### src/rtl/lcd_msg_scheduler.sv
// Round-robin arbiter for LCD message requests. A granted message is held on screen
// for a minimum time, and the display falls back to the idle banner if no new request arrives.
module lcd_msg_scheduler #(
  parameter int NUM_REQ        = 4,
  parameter int MSG_W          = 4,
  parameter int HOLD_CYCLES    = 50_000_000,
  parameter int TIMEOUT_CYCLES = 250_000_000,
  parameter int IDLE_MSG       = 0,
  parameter int CNT_W          = 28
) (
  input  logic                     iCLK,
  input  logic                     iRST_N,
  input  logic [NUM_REQ-1:0]       iREQ,
  input  logic [NUM_REQ*MSG_W-1:0] iREQ_MSG,
  output logic [NUM_REQ-1:0]       oGNT,
  output logic [MSG_W-1:0]         oMENSAJE,
  output logic [2:0]               oOWNER,
  output logic                     oOWNER_VLD,
  output logic                     oBUSY
);

  localparam logic [CNT_W-1:0] HOLD_LAST    = CNT_W'(HOLD_CYCLES - 1);
  localparam logic [CNT_W-1:0] TIMEOUT_LAST = CNT_W'(TIMEOUT_CYCLES - 1);
  localparam logic [2:0]       LAST_REQ     = 3'(NUM_REQ - 1);

  typedef enum logic [1:0] {
    ST_IDLE,
    ST_HOLD,
    ST_OPEN
  } state_t;

  state_t           state;
  logic [CNT_W-1:0] cnt;
  logic [2:0]       ptr;

  logic             win_vld;
  logic [2:0]       win_idx;
  logic             do_grant;
  logic [MSG_W-1:0] win_msg;

  // Lowest set bit at or above the pointer wins; if none, the lowest set bit overall (wrap-around).
  always_comb begin
    win_vld = 1'b0;
    win_idx = '0;
    for (int j = NUM_REQ - 1; j >= 0; j--) begin
      if (iREQ[j]) begin
        win_vld = 1'b1;
        win_idx = 3'(j);
      end
    end
    for (int j = NUM_REQ - 1; j >= 0; j--) begin
      if (iREQ[j] && (j >= int'(ptr))) begin
        win_idx = 3'(j);
      end
    end
  end

  always_comb begin
    do_grant = 1'b0;
    case (state)
      ST_IDLE: do_grant = win_vld;
      ST_HOLD: do_grant = win_vld && (cnt == HOLD_LAST);
      ST_OPEN: do_grant = win_vld;
      default: do_grant = 1'b0;
    endcase
  end

  assign win_msg = iREQ_MSG[int'(win_idx)*MSG_W +: MSG_W];

  always_ff @(posedge iCLK or negedge iRST_N) begin
    if (!iRST_N) begin
      state      <= ST_IDLE;
      cnt        <= '0;
      ptr        <= '0;
      oGNT       <= '0;
      oMENSAJE   <= MSG_W'(IDLE_MSG);
      oOWNER     <= '0;
      oOWNER_VLD <= 1'b0;
      oBUSY      <= 1'b0;
    end else begin
      oGNT <= '0;
      if (do_grant) begin
        state      <= ST_HOLD;
        cnt        <= '0;
        ptr        <= (win_idx == LAST_REQ) ? 3'd0 : win_idx + 3'd1;
        oGNT       <= NUM_REQ'(1) << win_idx;
        oMENSAJE   <= win_msg;
        oOWNER     <= win_idx;
        oOWNER_VLD <= 1'b1;
        oBUSY      <= 1'b1;
      end else begin
        case (state)
          ST_HOLD: begin
            cnt <= cnt + CNT_W'(1);
            if (cnt == HOLD_LAST) begin
              state <= ST_OPEN;
              oBUSY <= 1'b0;
            end
          end
          ST_OPEN: begin
            if (cnt == TIMEOUT_LAST) begin
              state      <= ST_IDLE;
              cnt        <= '0;
              oMENSAJE   <= MSG_W'(IDLE_MSG);
              oOWNER_VLD <= 1'b0;
            end else begin
              cnt <= cnt + CNT_W'(1);
            end
          end
          ST_IDLE: cnt <= '0;
          default: begin
            state <= ST_IDLE;
            cnt   <= '0;
            oBUSY <= 1'b0;
          end
        endcase
      end
    end
  end

endmodule

### config.mk
export PLATFORM = ihp-sg13g2
export DESIGN_NAME = lcd_msg_scheduler
export DESIGN_NICKNAME = d
export VERILOG_FILES = /design/src/rtl/lcd_msg_scheduler.sv
export SDC_FILE = /design/constraint.sdc
export NUM_CORES = 1
export LEC_CHECK = 0
export ABC_CLOCK_PERIOD_IN_PS = 3200
export BUFFER_PORTS_ARGS = -buffer_cell sg13g2_buf_2
export CORE_ASPECT_RATIO = 1.25
export CORE_MARGIN = 20
export CORE_UTILIZATION = 40
export DETAILED_ROUTE_END_ITERATION = 7
export PLACE_DENSITY = 0.57
export SLEW_MARGIN = 20
export SYNTH_ARGS = -nofsm -noshare
export SYNTH_HDL_FRONTEND = slang
export SYNTH_SLANG_ARGS = --single-unit
### constraint.sdc
create_clock -name iCLK -period 3.2 [get_ports iCLK]
set_input_delay 0.32 -clock iCLK [delete_from_list [all_inputs] [get_ports iCLK]]
set_output_delay 0.32 -clock iCLK [all_outputs]
set_load 0.03 [all_outputs]
==> impl_metrics.ini, run 1 <==
[sta]
fin_ws_ps = 1380
finalCriticalPeriod_ps = 1820
rsz0062_at_grt = false
drv_fanout = 0
max_freq_ghz = 0.550
finalSetupTns_ps = 0
worst_pin_slew_ps = 401
relSlewSlack_pct = 84.0
post-route-period-util_pct = 56.8
hold_viol = 0
setup_viol = 0
skew_ps = 5.13
slew_violations = 0

[drt]
vias = 1736
drt-total-wl_mm = 6.79
drc = 0
dr.pass1.iters = 4
via_per_inst = 5.97
wire_per_inst_um = 23.3
first_iter_violations = 82
final_antenna_net_count = 0

[floorplanning]
placementRows = 29
die-area_sq_um = 20500
pin_count = 35
core_area_sq_um = 10100
start_util_pct = 42.2
tapCellCount = 0
die_y_um = 155
dieWidth_um = 132

[setup_path]
worst_path_most_repeated_cell = buf_1
path_depth = 7
crit_chain = and4_1, nand4_1, nor4_2, a22oi_1, buf_1, buf_1, mux2_2
worstPathArrival_ps = 1930
crit_buf_inv = 2
crit_required_ps = 3310
worst-r2r-cell-count = 7
path_class = reg -> reg
cp_max_fo = 8
critPathTopFamily = simple AND/OR/NAND/NOR gates
start_kind = flop
endpoint_kind = flop
slowest_stage = nor4_2
max_stage_delay_ps = 340

[place]
detailed_place.area_sq_um = 4490
gp_congestion = 0.552
place_inst = 278
port_buffers = 33
dp_slack_ps = 1400
dpl.hpwl_mm = 5.36

[global_route]
grt_max_degree = 9
grt_use_total_pct = 4.93
antenna_found_initial = 0
grt_pass1_wl_mm = 11.2
gr-total-overflow = 0
grt_pass1_vias = 1852

[synth]
ys_ff_latch = 44
synth-xor-area-share_pct = 8.89
ys.flop_type = dfrbpq_1
ys_seq_area_share_pct = 50.8
yosysWarnings = 1
synth_compound_area_share_pct = 4.27
synthSimpleGateAreaFrac_pct = 23.8
synth_mux_area_share_pct = 7.44
synth_comb_area_leader = simple AND/OR/NAND/NOR gates
synth.distinct_cells = 32
syn_area_sq_um = 4250
synthCells = 242
syn_avg_cell_area_sq_um = 17.5
synthesis.nets = 264

[worst_hold_path]
holdCritPathClass = in -> async

[outcome]
status = finished, final reports clean

[clock_network]
hold_buffers = 0
postCtsSetupBuffers = 0
clock_latency_ps = 230
cts.sinks = 44
clockRootBuffer = buf_4
tritoncts = built
h-tree-depth = 3
numCtsBuffers = 9
cts_buffer_depth = 2
cts_resized = 0
clk_pin_slew_worst_paths_ps = 40

[cells_and_area]
final_nets = 311
final_area_sq_um = 4650
fill_cells = 614
drive_gt1_share_pct = 16.5
diodes = 0
finalNonFillerCells = 291
synthToLayoutAreaGrowth_pct = 9.44

[power]
total_power_w = 0.00136
vdd_ir_drop_max_v = 0.00227
p_per_area_nw_per_um2 = 292
power_leakage_nw = 355

[run]
maxCapViolCount = 0
==> report_power, final <==
part / internal (W) / switching [W]
logic: 0.000123 / 0.000116
clock network: 0.000107 / 0.000120
registers: 0.000846 / 0.0000438
total: 0.00108 / 0.000280
==> synthesized netlist by cell type (all sizes together) (6+ instances only) <==
cell type | instances | area [sq um]
inv | 11 | 59.9
and2 | 7 | 63.5
o21ai | 7 | 63.5
xnor2 | 11 | 160
dfrbpq | 44 | 2160
mux2 | 17 | 316
buf | 9 | 138
nand3 | 9 | 81.6
nor2 | 42 | 305
nand4 | 9 | 98.0
nand2 | 21 | 152
xor2 | 15 | 218
nor3 | 6 | 54.4
==> final timing paths <==
path,from,to,slack (ps)
min in group iCLK,oOWNER[0],oOWNER[0],290
worst min register to register,oOWNER[0],oOWNER[0],290
worst min-delay path,iRST_N,oOWNER_VLD,280
worst max register to register,cnt[0],oMENSAJE[0],1380
max in group asynchronous,iRST_N,cnt[17],2130
worst max-delay path,cnt[0],oMENSAJE[0],1380
==> cells in the final DEF (no fill, tap or decap) <==
| cell | instances |
|---|---|
| and4_1 | 4 |
| buf_1 | 12 |
| nor2b_1 | 3 |
| a221oi_1 | 1 |
| nor2_1 | 42 |
| nand2b_1 | 5 |
| and4_2 | 1 |
| and2_1 | 7 |
| or2_1 | 2 |
| a21o_1 | 2 |
| or3_1 | 1 |
| tielo | 1 |
| xnor2_1 | 11 |
| xor2_1 | 15 |
| nor4_2 | 1 |
| nor4_1 | 4 |
| dfrbpq_1 | 44 |
| nand3_1 | 9 |
| nand2_1 | 21 |
| mux2_2 | 4 |
| nand4_1 | 9 |
| buf_2 | 33 |
| mux2_1 | 13 |
| inv_1 | 15 |
| a22oi_1 | 3 |
| buf_4 | 9 |
| a21oi_1 | 5 |
| o21ai_1 | 7 |
| and3_1 | 1 |
| nor3_1 | 6 |
==> metrics by stage <==
step	hold slack, ps	util [%]
after global placement	285	44.7
after global routing	253	46.2
after detailed placement	289	44.7
after CTS	264	46.2
final	279	46.2
after floorplan	270	-
==> sequential cells by signal, summed over array words and instances (netlist names) <==
name,cells
cnt,28
oGNT,4
oMENSAJE,4
oOWNER,2
ptr,2
state,2
oBUSY,1
oOWNER_VLD,1
==> kinds of logic (layout without fill, tap and decap cells) <==
kind of cell,after synthesis,count (layout)
AOI/OAI and AO/OA,18,18
xor gates and xnor gates,26,26
buffers and inverters,20,69
DFF,44,44
muxes,17,17
other,1,1
and+or+nand+nor,116,116
==> cell type report <==
type	count	area (sq um)	share of cell area [%]
Sequential cell	44	2160	46.4
Multi-Input combinational cell	177	1890	40.6
Timing Repair Buffer	45	386	8.32
Clock buffer	9	131	2.81
Inverter	11	59.9	1.29
Clock inverter	4	21.8	0.469
Tie cell	1	7.26	0.156
==> routing by layer <==
layer	global-route usage [%]	routed length [um]
Metal3	7.80	3060
Metal4	0	92
Metal2	12.5	3650
Metal5	0	0
No activity file was read; power rests on OpenSTA's default activity.
==> run 2: changes to the inputs <==
- ABC_CLOCK_PERIOD_IN_PS: 3200 -> 1620
- PLACE_DENSITY: 0.57 -> 0.59
- clock period: 3.2 -> 1.62 ns (I/O delays scaled with it)
==> run 2 against run 1 <==
Compared with the run above: final cell count is 4.5% higher; utilization increased by 1.6 points; worst hold slack got worse by 110 ps; sequential cell count unchanged; first-iteration DRC count is 13% higher; critical endpoint is now cnt[22]; highest routed layer unchanged.
==> impl_metrics.ini, run 2 (synthesis gave the netlist of run 1 again) <==
[floorplanning]
die_y_um = 155
core_area_sq_um = 10100
placementRows = 29
dieWidth_um = 132
pin_count = 35
tapCellCount = 0
die-area_sq_um = 20500
start_util_pct = 42.2

[setup_path]
start_kind = flop
path_class = reg -> reg
cp_max_fo = 6
crit_required_ps = 1730
max_stage_delay_ps = 240
crit_chain = and4_1, buf_1, nand4_1, nor4_2, nand4_1, xor2_1, nor2_1
worstPathArrival_ps = 1560
worst_path_most_repeated_cell = nand4_1
critPathTopFamily = simple AND/OR/NAND/NOR gates
slowest_stage = nor4_2
crit_buf_inv = 1
endpoint_kind = flop

[clock_network]
clk_pin_slew_worst_paths_ps = 40
clockRootBuffer = buf_4
numCtsBuffers = 9
cts.sinks = 44
cts_buffer_depth = 2
tritoncts = built
hold_buffers = 0
clock_latency_ps = 230
h-tree-depth = 3

[drt]
wire_per_inst_um = 23.2
via_per_inst = 5.86
vias = 1780
drt-total-wl_mm = 7.06
dr.pass1.iters = 4
first_iter_violations = 93
dr_wl_metal4_um = 128
metal3_length_mm = 3.11
final_antenna_net_count = 0
drc = 0
metal2_length_mm = 3.82

[place]
dpl.hpwl_mm = 5.44
port_buffers = 33
gp_congestion = 0.540
place_inst = 288

[sta]
post-route-period-util_pct = 89.4
finalSetupTns_ps = 0
skew_ps = 3.96
relSlewSlack_pct = 86.3
hold_viol = 0
drv_fanout = 0
rsz0062_at_grt = false
setup_viol = 0
worst_pin_slew_ps = 343
max_freq_ghz = 0.691
finalCriticalPeriod_ps = 1450
slew_violations = 0

[outcome]
status = finished, final reports clean

[power]
pwr-share-clk_pct = 16.7
switching_share_pct = 20.7
switching_power_w = 0.000560
seqPwrFrac_pct = 64.7
power_leakage_nw = 348
intPower_w = 0.00215
p_per_area_nw_per_um2 = 564
p_comb_share_pct = 18.5
vdd_ir_drop_max_v = 0.00307

[cells_and_area]
largestRegisters = cnt x28, oGNT x4, oMENSAJE x4
layout_commonest_cell = dfrbpq_1
finalNonFillerCells = 304
diodes = 0
max_flop_register = cnt
final_nets = 324
final_cell_mix = dfrbpq_1 (44), nor2_1 (42), buf_2 (34)
largest_reg_flops = 28
synthToLayoutAreaGrowth_pct = 13.2
drive_gt1_share_pct = 18.1

[global_route]
grt_max_degree = 9
grt_pass1_vias = 1918
antenna_found_initial = 0
grt_use_total_pct = 5.10
grt_pass1_wl_mm = 11.5
gr-total-overflow = 0

[run]
maxCapViolCount = 0

[worst_hold_path]
holdCritPathClass = in -> async
run 2: cell count changes in the layout (fill, tap and decap cells not counted):
cell / before / now
buf_1: 12 / 19
buf_2: 33 / 34
nor4_1: 4 / 3
buf_8: 0 / 2
buf_4: 9 / 12
nor4_2: 1 / 2
run 2: through the flow:
stage	hold slack, ps	utilization, %	worst slack (ps)	power, W	instance area (sq um)
after floorplan	259	-	205	0.00211	4250
after global placement	272	45.9	161	0.00228	4610
after detailed placement	277	45.9	127	0.00228	4610
after CTS	164	47.4	106	0.00273	4760
after global routing	155	47.8	1.32	0.00283	4810
final	170	47.8	172	0.00271	4810
run 2: layer usage:
layer | share of wire (%) | vias up | GRT usage (%)
Metal1 | - | 970 | -
Metal2 | 54 | 798 | 12.9
Metal3 | 44 | 12 | 8.07
Metal4 | 1.8 | 0 | 0
Metal5 | 0 | - | 0
run 2: cell type report:
class                           count  area (sq um)
Timing Repair Buffer               58           537
Tie cell                            1          7.26
Sequential cell                    44          2160
Clock buffer                        9           131
Fill cell                         593          5240
Multi-Input combinational cell    177          1900
Clock inverter                      4          21.8
Inverter                           11          59.9
run 2: power by group through the flow:
| stage | registers, W | logic [W] | clock network, W |
|---|---|---|---|
| global route | 0.00177 | 0.000546 | 0.000517 |
| global placement | 0.00177 | 0.000506 | 0 |
| floorplan | 0.00182 | 0.000294 | 0 |
| detailed placement | 0.00178 | 0.000505 | 0 |
| CTS | 0.00176 | 0.000508 | 0.000470 |
| finish | 0.00175 | 0.000503 | 0.000453 |
run 2: final timing paths:
path,startpoint,endpoint,slack [ps],cells past startpoint
worst max-delay path,cnt[0],cnt[22],170,7
worst min-delay path,iRST_N,oOWNER_VLD,170,1
worst max register to register,cnt[0],cnt[22],170,7
worst min register to register,oBUSY,oBUSY,290,2
max in group asynchronous,iRST_N,cnt[6],990,3
min in group iCLK,iREQ[2],oGNT[2],220,3
run 2: timing repair:
item / in CTS / in global routing
endpoints found under the hold margin: 0 / 0
gates resized for setup: 0 / 1
setup buffers: 0 / 3
endpoints found under the setup margin: 0 / 5
run 2: worst reg2reg max path, stage by stage, from the launching register on:
cell,delay [ps]
dfrbpq_1,230
and4_1,180
buf_1,130
nand4_1,190
nor4_2,240
nand4_1,180
xor2_1,130
nor2_1,50
==> run 3: changes to the inputs <==
- CTS_BUF_LIST: default -> sg13g2_buf_8
==> run 3 against run 2 <==
Compared with the run above: register-to-register slack about the same; clock skew hardly changed; sequential cell count unchanged; global-route usage stayed put; die area unchanged; critical path depth is the same; routed wire length fell by 1.0%; clock power grew 53%; first-iteration DRC count fell by 8.6%; sequential power about the same; via count increased by 0.67%; critical path type unchanged.
==> impl_metrics.ini, run 3 (synthesis gave the netlist of run 1 again) <==
[outcome]
status = finished, final reports clean

[cells_and_area]
largestRegisters = cnt x28, oGNT x4, oMENSAJE x4
diodes = 0
synthToLayoutAreaGrowth_pct = 15.2
layout_commonest_cell = dfrbpq_1
final_cell_mix = dfrbpq_1 (44), nor2_1 (42), buf_2 (34)
final_nets = 324
max_flop_register = cnt
drive_gt1_share_pct = 18.1
largest_reg_flops = 28

[floorplanning]
dieWidth_um = 132
start_util_pct = 42.2
tapCellCount = 0
die-area_sq_um = 20500
placementRows = 29
core_area_sq_um = 10100
die_y_um = 155
pin_count = 35

[worst_hold_path]
holdCritPathClass = in -> async

[drt]
drt-total-wl_mm = 6.99
drc = 0
first_iter_violations = 85
final_antenna_net_count = 0
via_per_inst = 5.89
dr.pass1.iters = 4
wire_per_inst_um = 23.0
vias = 1792

[clock_network]
clockRootBuffer = buf_8
numCtsBuffers = 9
clock_latency_ps = 170
h-tree-depth = 3
cts_buffer_depth = 2
clk_pin_slew_worst_paths_ps = 30
tritoncts = built
cts.sinks = 44
hold_buffers = 0

[sta]
fin_ws_ps = 183
finalCriticalPeriod_ps = 1440
slew_violations = 0
rsz0062_at_grt = false
worst_pin_slew_ps = 343
drv_fanout = 0
hold_viol = 0
relSlewSlack_pct = 86.3
setup_viol = 0
max_freq_ghz = 0.696
post-route-period-util_pct = 88.7
finalSetupTns_ps = 0
skew_ps = 3.97

[setup_path]
path_class = reg -> reg
worstPathArrival_ps = 1490
endpoint_kind = flop
crit_required_ps = 1670
start_kind = flop
cp_max_fo = 6

[place]
gp_congestion = 0.540
dpl.hpwl_mm = 5.44
dp_slack_ps = 127
port_buffers = 33

[global_route]
gr-total-overflow = 0
grt_use_total_pct = 5.10
grt_pass1_vias = 1899
grt_pass1_wl_mm = 11.4
grt_max_degree = 9
antenna_found_initial = 0

[power]
power_leakage_nw = 347
p_per_area_nw_per_um2 = 604
vdd_ir_drop_max_v = 0.00416
total_power_w = 0.00295

[run]
maxCapViolCount = 0
run 3: critical path: stages (launching register included):
cell      delay, ps
dfrbpq_1        220
and4_1          180
buf_1           140
nand4_1         190
nor4_2          230
nand4_1         170
xor2_1          130
nor2_1           60
run 3: report_power, final:
part | internal [W] | switching, W
registers | 0.00168 | 0.0000836
clock network | 0.000415 | 0.000277
logic | 0.000267 | 0.000235
run 3: worst paths after layout:
kind / startpoint / end / slack, ps / cells after the start
hold reg to reg: oBUSY / oBUSY / 280 / 2
max in group asynchronous: iRST_N / cnt[6] / 920 / 3
hold / removal: iRST_N / oOWNER_VLD / 230 / 1
setup / recovery: cnt[0] / cnt[22] / 180 / 7
min in group iCLK: iREQ[2] / oGNT[2] / 270 / 3
setup reg to reg: cnt[0] / cnt[22] / 180 / 7
run 3: cell type report:
cell class,instances,area [sq um]
fill,584,5160
sequential,44,2160
tie,1,7.26
timing repair buffer,58,537
clock buffer,9,212
inverter,11,59.9
clock inverter,4,21.8
multi-input combinational,177,1900
run 3: repair_timing:
action	CTS	global route
setup buffers	0	3
endpoints found under the setup margin	0	5
gates resized for setup	0	1
run 3: layer usage:
| metal | wire length (um) | up-vias | global-route usage [%] |
|---|---|---|---|
| Metal5 | 0 | - | 0 |
| Metal4 | 120 | 0 | 0 |
| Metal3 | 3140 | 20 | 8.31 |
| Metal1 | - | 973 | - |
| Metal2 | 3720 | 799 | 12.6 |
run 3: stage by stage:
| step | hold slack (ps) | cell area [sq um] | cells | utilization [%] |
|---|---|---|---|---|
| 2_1_floorplan | 259 | 4250 | 242 | - |
| 3_3_place_gp | 272 | 4610 | 288 | 45.9 |
| 3_5_place_dp | 277 | 4610 | 288 | 45.9 |
| 4_1_cts | 225 | 4840 | 301 | 48.2 |
| 5_1_grt | 223 | 4890 | 304 | 48.7 |
| 6_report | 228 | 4890 | 304 | 48.7 |
